## src/rtl/tcm_arb_pkg.sv

```systemverilog
// rtl/tcm_arb_pkg.sv - shared types and widths for the TCM data-port arbiter
`ifndef ADDR_WIDTH
`define ADDR_WIDTH 32
`endif
`ifndef SIZE_WIDTH
`define SIZE_WIDTH 3
`endif
`ifndef REG_DATA_WIDTH
`define REG_DATA_WIDTH 32
`endif
`ifndef BUS_DATA_WIDTH
`define BUS_DATA_WIDTH 32
`endif

package tcm_arb_pkg;

    localparam int STARVE_CNT_WIDTH = 8;

    typedef enum logic [1:0] {
        OWNER_NONE = 2'd0,
        OWNER_LSU  = 2'd1,
        OWNER_DBG  = 2'd2
    } rsp_owner_t;

endpackage

```

## src/rtl/tcm_port_arb2.sv

```systemverilog
// rtl/tcm_port_arb2.sv - two-requester fixed-priority arbiter with debug starvation override
module tcm_port_arb2
    import tcm_arb_pkg::*;
#(
    parameter int STARVE_LIMIT = 8
) (
    input  logic clk,
    input  logic rst,
    input  logic i_req_pri,
    input  logic i_req_dbg,
    output logic o_gnt_pri,
    output logic o_gnt_dbg
);

    localparam logic [STARVE_CNT_WIDTH-1:0] LP_LIMIT = STARVE_CNT_WIDTH'(STARVE_LIMIT);
    localparam logic [STARVE_CNT_WIDTH-1:0] LP_ONE   = STARVE_CNT_WIDTH'(1);

    logic [STARVE_CNT_WIDTH-1:0] r_starve_cnt;
    logic                        w_override;

    // Debug jumps the queue for exactly one grant once it has been refused LIMIT times in a row.
    assign w_override = (r_starve_cnt == LP_LIMIT);
    assign o_gnt_dbg  = i_req_dbg & (~i_req_pri | w_override);
    assign o_gnt_pri  = i_req_pri & ~o_gnt_dbg;

    // Count consecutive refused debug cycles; clear on a debug grant or when debug is not asking.
    always_ff @(posedge clk or posedge rst) begin
        if (rst) begin
            r_starve_cnt <= '0;
        end else if (!i_req_dbg || o_gnt_dbg) begin
            r_starve_cnt <= '0;
        end else if (!w_override) begin
            r_starve_cnt <= r_starve_cnt + LP_ONE;
        end
    end

endmodule

```

## src/rtl/tcm_data_port_arbiter.sv

```systemverilog
// rtl/tcm_data_port_arbiter.sv - shares the TCM stbuf read/write ports between LSU, store buffer and debug
module tcm_data_port_arbiter
    import tcm_arb_pkg::*;
#(
    parameter int STARVE_LIMIT = 8
) (
    input  logic                        clk,
    input  logic                        rst,
    input  logic                        lsu_rd_valid,
    input  logic [`ADDR_WIDTH-1:0]      lsu_rd_addr,
    input  logic [`SIZE_WIDTH-1:0]      lsu_rd_size,
    output logic                        lsu_rd_ready,
    output logic                        lsu_rdata_valid,
    output logic [`BUS_DATA_WIDTH-1:0]  lsu_rdata,
    input  logic                        stbuf_wr_valid,
    input  logic [`ADDR_WIDTH-1:0]      stbuf_wr_addr,
    input  logic [`SIZE_WIDTH-1:0]      stbuf_wr_size,
    input  logic [`REG_DATA_WIDTH-1:0]  stbuf_wr_data,
    output logic                        stbuf_wr_ready,
    input  logic                        dbg_valid,
    input  logic                        dbg_we,
    input  logic [`ADDR_WIDTH-1:0]      dbg_addr,
    input  logic [`SIZE_WIDTH-1:0]      dbg_size,
    input  logic [`REG_DATA_WIDTH-1:0]  dbg_wdata,
    output logic                        dbg_ready,
    output logic                        dbg_rdata_valid,
    output logic [`BUS_DATA_WIDTH-1:0]  dbg_rdata,
    output logic [`ADDR_WIDTH-1:0]      bus_tcm_stbuf_read_addr,
    output logic [`SIZE_WIDTH-1:0]      bus_tcm_stbuf_read_size,
    output logic                        bus_tcm_stbuf_rd,
    output logic [`ADDR_WIDTH-1:0]      bus_tcm_stbuf_write_addr,
    output logic [`SIZE_WIDTH-1:0]      bus_tcm_stbuf_write_size,
    output logic [`REG_DATA_WIDTH-1:0]  bus_tcm_stbuf_data,
    output logic                        bus_tcm_stbuf_wr,
    input  logic [`BUS_DATA_WIDTH-1:0]  tcm_bus_stbuf_data
);

    logic       w_rd_req_lsu;
    logic       w_rd_req_dbg;
    logic       w_wr_req_sb;
    logic       w_wr_req_dbg;
    logic       w_rd_gnt_lsu;
    logic       w_rd_gnt_dbg;
    logic       w_wr_gnt_sb;
    logic       w_wr_gnt_dbg;
    rsp_owner_t r_rsp_owner;

    // Requests are masked during reset so no ready or strobe can leak out.
    assign w_rd_req_lsu = lsu_rd_valid & ~rst;
    assign w_rd_req_dbg = dbg_valid & ~dbg_we & ~rst;
    assign w_wr_req_sb  = stbuf_wr_valid & ~rst;
    assign w_wr_req_dbg = dbg_valid & dbg_we & ~rst;

    tcm_port_arb2 #(.STARVE_LIMIT(STARVE_LIMIT)) u_rd_arb (
        .clk       (clk),
        .rst       (rst),
        .i_req_pri (w_rd_req_lsu),
        .i_req_dbg (w_rd_req_dbg),
        .o_gnt_pri (w_rd_gnt_lsu),
        .o_gnt_dbg (w_rd_gnt_dbg)
    );

    tcm_port_arb2 #(.STARVE_LIMIT(STARVE_LIMIT)) u_wr_arb (
        .clk       (clk),
        .rst       (rst),
        .i_req_pri (w_wr_req_sb),
        .i_req_dbg (w_wr_req_dbg),
        .o_gnt_pri (w_wr_gnt_sb),
        .o_gnt_dbg (w_wr_gnt_dbg)
    );

    assign lsu_rd_ready     = w_rd_gnt_lsu;
    assign stbuf_wr_ready   = w_wr_gnt_sb;
    assign dbg_ready        = w_rd_gnt_dbg | w_wr_gnt_dbg;
    assign bus_tcm_stbuf_rd = w_rd_gnt_lsu | w_rd_gnt_dbg;
    assign bus_tcm_stbuf_wr = w_wr_gnt_sb | w_wr_gnt_dbg;

    // Read-port address/size follow the read winner (LSU values when idle).
    always_comb begin
        bus_tcm_stbuf_read_addr = lsu_rd_addr;
        bus_tcm_stbuf_read_size = lsu_rd_size;
        if (w_rd_gnt_dbg) begin
            bus_tcm_stbuf_read_addr = dbg_addr;
            bus_tcm_stbuf_read_size = dbg_size;
        end
    end

    // Write-port address/size/data follow the write winner (store-buffer values when idle).
    always_comb begin
        bus_tcm_stbuf_write_addr = stbuf_wr_addr;
        bus_tcm_stbuf_write_size = stbuf_wr_size;
        bus_tcm_stbuf_data       = stbuf_wr_data;
        if (w_wr_gnt_dbg) begin
            bus_tcm_stbuf_write_addr = dbg_addr;
            bus_tcm_stbuf_write_size = dbg_size;
            bus_tcm_stbuf_data       = dbg_wdata;
        end
    end

    // Remember who issued this cycle's read so next cycle's TCM data goes back to them.
    always_ff @(posedge clk or posedge rst) begin
        if (rst) begin
            r_rsp_owner <= OWNER_NONE;
        end else if (w_rd_gnt_dbg) begin
            r_rsp_owner <= OWNER_DBG;
        end else if (w_rd_gnt_lsu) begin
            r_rsp_owner <= OWNER_LSU;
        end else begin
            r_rsp_owner <= OWNER_NONE;
        end
    end

    assign lsu_rdata_valid = (r_rsp_owner == OWNER_LSU);
    assign dbg_rdata_valid = (r_rsp_owner == OWNER_DBG);
    assign lsu_rdata       = tcm_bus_stbuf_data;
    assign dbg_rdata       = tcm_bus_stbuf_data;

endmodule

```

## config.mk

```make
export PLATFORM = ihp-sg13g2
export DESIGN_NAME = tcm_data_port_arbiter
export DESIGN_NICKNAME = d
export VERILOG_FILES = /design/src/rtl/tcm_arb_pkg.sv /design/src/rtl/tcm_port_arb2.sv /design/src/rtl/tcm_data_port_arbiter.sv
export SDC_FILE = /design/constraint.sdc
export NUM_CORES = 1
export LEC_CHECK = 0
export BUFFER_PORTS_ARGS = -buffer_cell sg13g2_buf_2
export CORE_ASPECT_RATIO = 0.5
export CORE_MARGIN = 24
export CORE_UTILIZATION = 31
export CTS_BUF_LIST = sg13g2_buf_8
export DETAILED_ROUTE_END_ITERATION = 8
export PLACE_DENSITY_LB_ADDON = 0.3
export SLEW_MARGIN = 15
export SYNTH_ARGS = -nofsm -noshare
export SYNTH_HDL_FRONTEND = slang
export SYNTH_SLANG_ARGS = --single-unit
export TNS_END_PERCENT = 10
```

## constraint.sdc

```tcl
create_clock -name clk -period 1.1 [get_ports clk]
set_input_delay 0 -clock clk [delete_from_list [all_inputs] [get_ports clk]]
set_output_delay 0 -clock clk [all_outputs]
set_load 0.02 [all_outputs]
```

======== After elaboration in Yosys (flattened, before gate mapping) ========
Index checks and enable logic that the tools add are counted.
storage, ports and cells
  register bits after elaboration ......... 18
  input port bits ......................... 207
  output and inout port bits .............. 173
  logic and storage cells ................. 47
operators by class
  add/subtract/negate cells ............... 2
  eq/ne operators ......................... 6
  mux-type cells .......................... 11
  bitwise gates (word level) .............. 21
  reduce and logical (&&, ||, !) cells .... 4
operators with widths
  cell                 count
  $mux 32              3
  $mux 8               4
  $add 8x1->8 const B  2
  $eq 8x4->1 const B   2
  $and 1x1->1          10
  $mux 3               2
  $not 1->1            6
  $or 1x1->1           5
  $ne 2x2->1 const B   2
  $eq 2x1->1 const B   1
  $eq 2x2->1 const B   1
  $logic_not 1->1      2
  $logic_or 1x1->1     2
  $mux 2               1
  $mux 1               1

======== Depth between registers and ports, before layout ========
Gate-level depths: netlist of run 1.
  depth in word-level cells ............... 9
  gate-level depth with buffers ........... 8
  mapped depth without buffers ............ 4

======== By module ========
A second synthesis of run 1 with hierarchy kept.
unflattened totals
  cells, all modules ...................... 282
  area, all modules ....................... 4429.0 um^2
by module, submodules not included
  module                 times used  cells each  area each (um^2)  seq. area each (um^2)
  tcm_data_port_arbiter  1           192         2872.2            98.0
  tcm_port_arb2          2           45          778.4             391.9

======== Worst setup path before layout of run 1 ========
Ideal clock, no wire load.
  path kind ............................... input port to output port
  from .................................... input port rst
  to ...................................... output port bus_tcm_stbuf_data[12]
  arrival time ............................ 1109 ps
  required time ........................... 1100 ps
  slack ................................... -9 ps
  stages on the path ...................... 8
  path buffers ............................ 4
  path through ............................ inv_1 -> nand2b_1 -> buf_1 -> a21o_1 -> buf_4 -> buf_8 -> buf_8 -> mux2_1
on the way
  longest elaborated chain between the ends .. 6
  elaborated cells on any way between the ends .. 7
  classes of those cells .................. mux (1); bitwise (6)
ends and longest elaborated chain
  what           RTL line                                                  text
  from (decl)    tcm_data_port_arbiter.sv:8                                input logic rst,
  $not 1->1 *    tcm_data_port_arbiter.sv:51, tcm_data_port_arbiter.sv:52
  $and 1x1->1    tcm_data_port_arbiter.sv:51                               assign w_wr_req_sb = stbuf_wr_valid & ~rst;
  $not 1->1      tcm_port_arb2.sv:23                                       assign o_gnt_dbg = i_req_dbg & (~i_req_pri | w_override);
  $or 1x1->1     tcm_port_arb2.sv:23
  $and 1x1->1 *  tcm_port_arb2.sv:23
  $mux 32 *      tcm_data_port_arbiter.sv:93                               if (w_wr_gnt_dbg) begin
  to (decl)      tcm_data_port_arbiter.sv:33                               output logic [`REG_DATA_WIDTH-1:0] bus_tcm_stbuf_data,
Mark *: on every way between the ends. The rest lies on a longest branch, timed or not.

======== Worst setup path in the final report of run 1 ========
  from .................................... register u_wr_arb.r_starve_cnt[7]
  to ...................................... output port bus_tcm_stbuf_write_addr[26]
on the way
  longest elaborated chain between the ends .. 4
ends and longest elaborated chain
  what                    RTL line                     text
  from (decl)             tcm_port_arb2.sv:18          logic [STARVE_CNT_WIDTH-1:0] r_starve_cnt;
  from (signal assigned)  tcm_port_arb2.sv:33          r_starve_cnt <= r_starve_cnt + LP_ONE;
  $eq 8x4->1              tcm_port_arb2.sv:22          assign w_override = (r_starve_cnt == LP_LIMIT);
  $or 1x1->1              tcm_port_arb2.sv:23
  $and 1x1->1             tcm_port_arb2.sv:23
  $mux 32                 tcm_data_port_arbiter.sv:93
  to (decl)               tcm_data_port_arbiter.sv:31  output logic [`ADDR_WIDTH-1:0] bus_tcm_stbuf_write_addr,
No other way between the ends.

==> results.yml, run 1 <==
synthesis:
  synth_compound_area_share_pct: 0.9620
  avgSynthCellArea_um2: 15.48
  ys_warn_count: 1
  synthSimpleGateAreaFrac_pct: 10.58
  synth.most_common_cell: "mux2_1"
  synth_nets: 475
  synthMuxAreaShare_pct: 44.60
  yosys.area.top_type_share_pct: 44.60
  yosysSeqAreaShare_pct: 21.25
  synth_area_mm2: 0.004150
  synthFlopType: "dfrbpq_1"
  synth_top_area_cell: "mux2_1"
  synthTopCellsByCount: "mux2_1 (102), buf_1 (66), dfrbpq_1 (18), nor3_1 (18), xor2_1 (9)"
  yosys-top-cells-area: "mux2_1 (45%), dfrbpq_1 (21%), buf_1 (12%)"
  synth_xor_area_share_pct: 4.897
  synth_comb_area_leader: "multiplexers"
  synth_cells: 268
  ys_ff_latch: 18
  synth.distinct_cells: 20
route:
  routed_wl_mm: 19.76
  dr.pass1.iters: 4
  wl_per_cell_um: 37.49
  drc_errors: 0
  viasPerCell: 5.135
  postRouteAntennaNets: 0
  vias: 2706
  first_iter_violations: 108
cells_and_area:
  areaGrowthSynthToFinish_pct: 80.41
  nFillCells: 661
  final_nets: 734
  layout-drive-gt1-share_pct: 60.91
  final_cell_area_mm2: 0.007486
  final_util_pct: 60.68
  diodes: 0
critical_path:
  crit_arrival_ps: 1290
  cp_max_fo: 8
  endpoint_kind: "primary output"
  cp-start-kind: "flip-flop"
  cp_data_required_time_ps: 1100
  worstSetupPathType: "flip-flop to primary output"
global_route:
  grt_pass1_vias: 3037
  grt_max_degree: 9
  antenna_found_initial: 0
  track_usage_pct: 8.803
  overflow: 0
  grt_pass1_wl_mm: 26.19
power_and_ir_drop:
  power_density_mw_per_mm2: 322.7
  finalPower_uw: 2416
  max-vdd-ir-drop_v: 0.007239
  leakagePower_uw: 0.3837
die:
  io_pins: 380
  die_area_mm2: 0.02747
  initial_utilization_pct: 33.63
  rows: 20
  coreArea_mm2: 0.01234
  die_x_um: 211.6
  die_height_um: 129.8
  tap-cell-count: 0
flow_run:
  drv_cap: 0
clock_network:
  cts.htree.levels: 2
  clock_path_buffers: 2
  cts_tree: "done"
  clk_latency_ps: 140
  clock-sinks: 18
  hold_buffers: 0
  cts-root-buf: "buf_8"
  cts_buffers: 5
  cts.clk_slew.worst_paths_ps: 30
sta:
  finalSetupViolations: 103
  worst_pin_slew_ps: 216.8
  postLayoutSetupSlackWorst_ps: -186.1
  drv_fanout: 0
  rsz0062_at_grt: "true"
  fmax_ghz: 0.7776
  fin_crit_sh_pct: 116.9
  slew_headroom_pct: 91.35
  slew_viol_final: 0
  finalCriticalPeriod_ps: 1286
  hold_ws_ps: 0.02340
  clock_skew_ps: 2.158
  hold_viol: 0
outcome:
  failed_checks: "negative setup slack"
  status: "complete, but fails checks"
hold_path:
  hp-class: "primary input to primary output"
placed_design:
  io_buffers: 283
  dp_hpwl_mm: 17.59
  gp_congestion: 0.6186
  dpl_cell_area_mm2: 0.006514
per-layer routing:
| layer | wire (um) | vias up | GRT usage, % |
|---|---|---|---|
| Metal1 | - | 1406 | - |
| Metal2 | 12510 | 1256 | 24.46 |
| Metal3 | 7017 | 44 | 11.86 |
| Metal4 | 235 | 0 | 0.2830 |
| Metal5 | 0 | - | 0 |
sequential cells by signal, indices dropped and copies added, names as in the netlist:
signal / count
u_rd_arb.r_starve_cnt: 8
r_rsp_owner: 2
u_wr_arb.r_starve_cnt: 8
layout by cell type (no fill, tap or decap):
cell type and n:
inv_1 6, nand4_1 4, buf_1 24, mux2_1 99, nor2_1 4, a21o_2 1, mux2_2 3, buf_16 4
nor3_1 18, dfrbpq_2 2, and4_1 2, buf_8 58, nor2b_1 2, xor2_1 9, nand2b_1 4, xnor2_1 5
buf_4 4, a21oi_1 2, inv_2 1, nand3_1 4, buf_2 245, dfrbpq_1 16, nand2_1 7, nor4_2 2
a21oi_2 1
kinds of logic after synthesis:
group | Yosys count
multiplexers | 102
buffers and inverters | 83
AND/OR/NAND/NOR | 47
flip-flops | 18
XOR/XNOR | 14
AO/OA/AOI/OAI | 4
final timing paths:
check / start / cells after the start / slack [ps] / to
max in group asynchronous: rst / 3 / 640 / u_rd_arb.r_starve_cnt[4]
hold reg to reg: u_wr_arb.r_starve_cnt[3] / 2 / 350 / u_wr_arb.r_starve_cnt[3]
hold / removal: tcm_bus_stbuf_data[13] / 0 / 0.02 / lsu_rdata[13]
setup / recovery: u_wr_arb.r_starve_cnt[7] / 7 / -190 / bus_tcm_stbuf_write_addr[26]
min in group asynchronous: rst / 2 / 180 / r_rsp_owner[0]
setup reg to reg: u_rd_arb.r_starve_cnt[0] / 5 / 100 / u_rd_arb.r_starve_cnt[7]
worst max-delay path, stage by stage, from the launching register on:
cell and delay (ps):
dfrbpq_2 190, nor4_2 150, nand4_1 140, a21o_2 200, buf_2 100, buf_8 90
mux2_1 170, buf_8 100
through the flow:
| stage | worst slack [ps] | TNS (ps) | cells |
|---|---|---|---|
| floorplan | 17.49 | 0 | 268 |
| global placement | -56.27 | -2436 | 519 |
| detailed placement | -76.14 | -3698 | 519 |
| CTS | -194.7 | -15460 | 527 |
| global route | -290.8 | -24010 | 527 |
| finish | -186.1 | -13690 | 527 |
power by group:
group	switching (uW)	internal [uW]	total (uW)
logic	425	587	1010
registers	1.46	892	893
clock network	171	339	510
what timing repair did:
action / in CTS / in global routing
gates resized for setup: 26 / 47
pin swaps: 5 / 3
setup endpoints to repair: 103 / 103
setup buffers: 1 / 0
area by class of cell:
class	instances	area, um2	share of cell area, %
clock inverters	2	10.89	0.1454
clock buffers	5	117.9	1.575
multi-input cells	167	2556	34.15
inverters	5	29.03	0.3878
repair buffers	330	3886	51.91
flip-flops and latches	18	885.4	11.83
No activity file was read; power rests on OpenSTA's default activity.
==> run 2: changes to the inputs <==
--- a/config.mk
+++ b/config.mk
@@ -12,6 +12,7 @@
 export CTS_BUF_LIST = sg13g2_buf_8
 export DETAILED_ROUTE_END_ITERATION = 8
 export PLACE_DENSITY_LB_ADDON = 0.3
+export SKIP_CTS_REPAIR_TIMING = 1
 export SLEW_MARGIN = 15
 export SYNTH_ARGS = -nofsm -noshare
 export SYNTH_HDL_FRONTEND = slang
==> run 2 against run 1 <==
Net effect:
- the run still ends with negative setup slack unresolved
- critical path depth did not move
- global-route usage barely moved
- power fell by 0.24%
- combinational power barely moved
- worst setup slack got worse by 6.6 ps
- final cell count did not move
- core utilization fell by 0.50 points
- sequential share of layout area rose by 0.098 points
- clock power barely moved
- critical path type unchanged
- highest routed layer unchanged
==> results.yml, run 2 (synthesized netlist as in run 1, its figures left out) <==
sta:
  fin_crit_sh_pct: 117.5
  drv_fanout: 0
  worst_pin_slew_ps: 216.8
  finalSetupViolations: 103
  finalCriticalPeriod_ps: 1293
  slew_headroom_pct: 91.35
  clock_skew_ps: 2.192
  rsz0062_at_grt: "true"
  fmax_ghz: 0.7736
  postLayoutSetupSlackWorst_ps: -192.7
  hold_viol: 0
  slew_viol_final: 0
critical_path:
  cp-start-kind: "flip-flop"
  reg2reg_from: "u_rd_arb.r_starve_cnt[0]"
  endpoint_kind: "primary output"
  timing.rr.end: "u_rd_arb.r_starve_cnt[7]"
  worstSetupPathType: "flip-flop to primary output"
  cp_max_fo: 8
  r2r_cells: 5
  r2r_setup_slack_ps: 100
  crit_arrival_ps: 1290
  cp_data_required_time_ps: 1100
placed_design:
  placed_cells: 519
  dp_hpwl_mm: 17.59
  io_buffers: 283
  gp_congestion: 0.6186
outcome:
  failed_checks: "negative setup slack"
  status: "complete, but fails checks"
global_route:
  antenna_found_initial: 0
  grt_pass1_vias: 3038
  overflow: 0
  track_usage_pct: 8.758
  grt_pass1_wl_mm: 26.04
  grt_max_degree: 9
route:
  wl_per_cell_um: 37.54
  metal2Wirelength_mm: 12.56
  vias: 2699
  routed_wl_mm: 19.78
  dr.pass1.iters: 4
  drc_errors: 0
  metal4WireLength_um: 233
  first_iter_violations: 117
  viasPerCell: 5.121
  postRouteAntennaNets: 0
  wl_metal3_mm: 6.988
cells_and_area:
  final_util_pct: 60.18
  areaGrowthSynthToFinish_pct: 78.92
  reg_top3: "u_rd_arb.r_starve_cnt x8, u_wr_arb.r_starve_cnt x8, r_rsp_owner x2"
  final_nets: 734
  final_cell_mix: "buf_2 (244), mux2_1 (99), buf_8 (59), buf_1 (26), nor3_1 (18)"
  layout-drive-gt1-share_pct: 60.53
  diodes: 0
  instances_no_fill: 527
  final_common_cell: "buf_2"
die:
  die_height_um: 129.8
  die_area_mm2: 0.02747
  die_x_um: 211.6
  io_pins: 380
  tap-cell-count: 0
  rows: 20
  coreArea_mm2: 0.01234
  initial_utilization_pct: 33.63
hold_path:
  holdPathStages: 0
  hold_end: "lsu_rdata[13]"
  holdCritStartpoint: "tcm_bus_stbuf_data[13]"
  hp-class: "primary input to primary output"
power_and_ir_drop:
  max-vdd-ir-drop_v: 0.01010
  power_density_mw_per_mm2: 324.6
  leakagePower_uw: 0.3850
clock_network:
  cts_buffers: 5
  cts.htree.levels: 2
  clock_path_buffers: 2
  clk_latency_ps: 140
  clock-sinks: 18
  cts-root-buf: "buf_8"
  cts_tree: "done"
  cts.clk_slew.worst_paths_ps: 20
flow_run:
  drv_cap: 0
## run 2: cell types whose count changed in the layout (fill, tap and decap cells not counted)
cell	delta
buf_2	-1
buf_8	+1
buf_1	+2
buf_16	-2
## run 2: worst max-delay path by stage
stage	end	start	depth (start not counted)
2_1_floorplan	bus_tcm_stbuf_data[12]	u_wr_arb.r_starve_cnt[5]	7
3_3_place_gp	bus_tcm_stbuf_read_size[0]	u_rd_arb.r_starve_cnt[4]	7
3_5_place_dp	bus_tcm_stbuf_write_size[0]	u_wr_arb.r_starve_cnt[5]	7
4_1_cts	bus_tcm_stbuf_write_size[0]	u_wr_arb.r_starve_cnt[5]	7
5_1_grt	bus_tcm_stbuf_write_addr[26]	u_wr_arb.r_starve_cnt[7]	7
6_report	bus_tcm_stbuf_write_addr[26]	u_wr_arb.r_starve_cnt[7]	7
## run 2: metrics by stage
step	worst slack [ps]	TNS [ps]	hold WS (ps)	total power, uW	cell area [um2]
after floorplan	17.49	0	55.89	1390	4151
after global placement	-56.27	-2436	0.1118	1726	6514
after detailed placement	-76.14	-3698	0.1118	1734	6514
after CTS	-237.5	-19680	0.1118	2250	6643
after global routing	-312.0	-25660	0.2033	2502	7425
final	-192.7	-14710	0.02340	2410	7425
## run 2: per-layer routing
metal,vias to the layer above,track usage [%],share of wire (%)
Metal3,46,11.87,35
Metal2,1248,24.24,63
Metal1,1405,-,-
Metal5,-,0,0
Metal4,0,0.2830,1.2
## run 2: power breakdown
part | total (uW) | internal (uW) | switching [uW]
sequential | 893 | 892 | 1.39
clock | 510 | 339 | 171
combinational | 1010 | 582 | 424
## run 2: worst max-delay path, cell delays in order (launching register included)
cell,delay [ps]
dfrbpq_2,190
nor4_2,150
nand4_1,160
a21o_2,190
buf_2,100
buf_8,90
mux2_1,170
buf_8,100
## run 2: area by class of cell
cell class                 instances  area [um2]
clock buffer                       5       117.9
clock inverter                     2       10.89
multi-input combinational        167        2556
timing repair buffer             330        3825
inverter                           5       29.03
fill                             665        4913
sequential                        18       885.4
==> run 3: changes to the inputs <==
==> constraint.sdc (replaced) <==
create_clock -name clk -period 1.1 [get_ports clk]
set_input_delay 0.275 -clock clk [delete_from_list [all_inputs] [get_ports clk]]
set_output_delay 0.275 -clock clk [all_outputs]
set_load 0.02 [all_outputs]
==> run 3 against run 2 <==
Net effect:
- the run still ends with negative setup slack unresolved
- sequential power is essentially flat
- core utilization grew 1.5 points
- global-route usage is 0.52 points higher
- first-iteration DRC count up 71%
- wire length up 7.1%
- final cell count is 1.5% higher
- fmax decreased by 17%
- count of clock-buffer cells in the layout is the same
- via count is 6.5% higher
- die area is the same
- largest cell class unchanged
- largest power group unchanged
==> results.yml, run 3 (synthesized netlist as in run 1, its figures left out) <==
outcome:
  status: "complete, but fails checks"
  failed_checks: "negative setup slack"
sta:
  hold_viol: 0
  slew_headroom_pct: 92.33
  worst_pin_slew_ps: 192.4
  drv_fanout: 0
  postLayoutSetupSlackWorst_ps: -465.0
  fmax_ghz: 0.6390
  rsz0062_at_grt: "true"
  slew_viol_final: 0
  clock_skew_ps: 1.384
  fin_crit_sh_pct: 142.3
  finalCriticalPeriod_ps: 1565
  finalSetupViolations: 105
hold_path:
  holdCritStartpoint: "stbuf_wr_valid"
  hp-class: "primary input to flip-flop"
critical_path:
  crit_arrival_ps: 1290
  path_common_cell: "buf_2"
  cp_data_required_time_ps: 820
  worstSetupPathType: "flip-flop to primary output"
  crit_slowest_cell: "mux2_1"
  max_stage_delay_ps: 190
  reg2reg_from: "u_rd_arb.r_starve_cnt[0]"
  cp-start-kind: "flip-flop"
  critPathTopFamily: "buffers and inverters"
  cp_max_fo: 7
  crit_buf_inv: 3
  cp-startpoint: "u_wr_arb.r_starve_cnt[5]"
  cp_cell_sequence: "nor4_2, nand4_1, buf_2, a21o_2, buf_2, mux2_1, buf_2"
  endpoint_kind: "primary output"
die:
  coreArea_mm2: 0.01234
  initial_utilization_pct: 33.63
  tap-cell-count: 0
  die_area_mm2: 0.02747
  io_pins: 380
  die_height_um: 129.8
  die_x_um: 211.6
  rows: 20
route:
  routed_wl_mm: 21.19
  postRouteAntennaNets: 0
  drc_errors: 0
  vias: 2874
  viasPerCell: 5.372
  dr.pass1.iters: 4
  first_iter_violations: 200
  wl_per_cell_um: 39.61
global_route:
  track_usage_pct: 9.280
  overflow: 0
  antenna_found_initial: 0
  grt_pass1_wl_mm: 27.22
  grt_pass1_vias: 3016
  grt_max_degree: 9
cells_and_area:
  final_common_cell: "buf_2"
  diodes: 0
  final_cell_area_mm2: 0.007608
  layout-drive-gt1-share_pct: 64.11
  reg_top3: "u_rd_arb.r_starve_cnt x8, u_wr_arb.r_starve_cnt x8, r_rsp_owner x2"
  areaGrowthSynthToFinish_pct: 83.34
  final_util_pct: 61.66
  final_cell_mix: "buf_2 (236), mux2_1 (80), buf_8 (64), buf_1 (32), mux2_2 (22)"
  final_nets: 742
clock_network:
  clk_latency_ps: 140
  cts_buffers: 5
  cts.clk_slew.worst_paths_ps: 30
  cts_tree: "done"
  clock_path_buffers: 2
  cts-root-buf: "buf_8"
  clock-sinks: 18
  cts.htree.levels: 2
power_and_ir_drop:
  p_sw_uw: 616.7
  combPwrFrac_pct: 42.5
  leakagePower_uw: 0.3823
  switching_share_pct: 25.11
  clockPowerShare_pct: 21.2
  power_density_mw_per_mm2: 322.8
  p_seq_share_pct: 36.4
  max-vdd-ir-drop_v: 0.004928
  p_int_uw: 1839
placed_design:
  dpl_cell_area_mm2: 0.006659
  dp_hpwl_mm: 18.52
  dp_slack_ps: -353.5
  io_buffers: 283
  gp_congestion: 0.6145
flow_run:
  drv_cap: 0
## run 3: changes by cell type in the layout (fill, tap and decap cells not counted), sizes merged
cell / previous run / this run
buf: 335 / 343
## run 3: metal layers
| metal | routed length, um | part of all wire, % | vias to the layer above | GRT usage (%) |
|---|---|---|---|---|
| Metal5 | 0 | 0 | - | 0 |
| Metal3 | 7045 | 33 | 82 | 11.76 |
| Metal4 | 544 | 2.6 | 0 | 0.4716 |
| Metal1 | - | - | 1430 | - |
| Metal2 | 13600 | 64 | 1362 | 26.55 |
## run 3: final timing paths
check / end / slack (ps) / cells after the start
max: bus_tcm_stbuf_write_addr[12] / -470 / 7
min: u_wr_arb.r_starve_cnt[1] / 350 / 3
max reg2reg: u_rd_arb.r_starve_cnt[7] / 80 / 5
min reg2reg: u_rd_arb.r_starve_cnt[6] / 350 / 2
max in group asynchronous: u_rd_arb.r_starve_cnt[0] / 300 / 4
min in group asynchronous: u_wr_arb.r_starve_cnt[0] / 560 / 3
## run 3: cell type report
cell class / count / area [um2]
fillers: 638 / 4730
flip-flops and latches: 18 / 887.2
repair buffers: 338 / 3955
clock buffers: 5 / 117.9
inverters: 5 / 39.92
clock inverters: 2 / 10.89
multi-input cells: 167 / 2596
## run 3: power by group through the flow
stage / clock network, uW / registers [uW] / logic (uW)
after global placement: 0 / 900 / 850
after CTS: 532 / 893 / 862
after detailed placement: 0 / 900 / 859
after global routing: 569 / 893 / 1100
after floorplan: 0 / 901 / 509
final: 520 / 893 / 1040
## run 3: stage by stage
step / setup TNS, ps / cells / hold WS [ps] / power [uW]
4_1_cts: -47770 / 529 / 345.4 / 2287
3_3_place_gp: -29880 / 522 / 326.2 / 1750
3_5_place_dp: -31250 / 522 / 342.0 / 1759
2_1_floorplan: -17990 / 268 / 299.6 / 1410
6_report: -43930 / 535 / 352.6 / 2456
5_1_grt: -53960 / 535 / 363.6 / 2559
## run 3: worst reg2reg max path: cells and delay by family, from the launching register on
family,cells,stage delay [ps]
simple gates,3,450
flops,1,180
xor+xnor,1,130
buf+inv,1,130
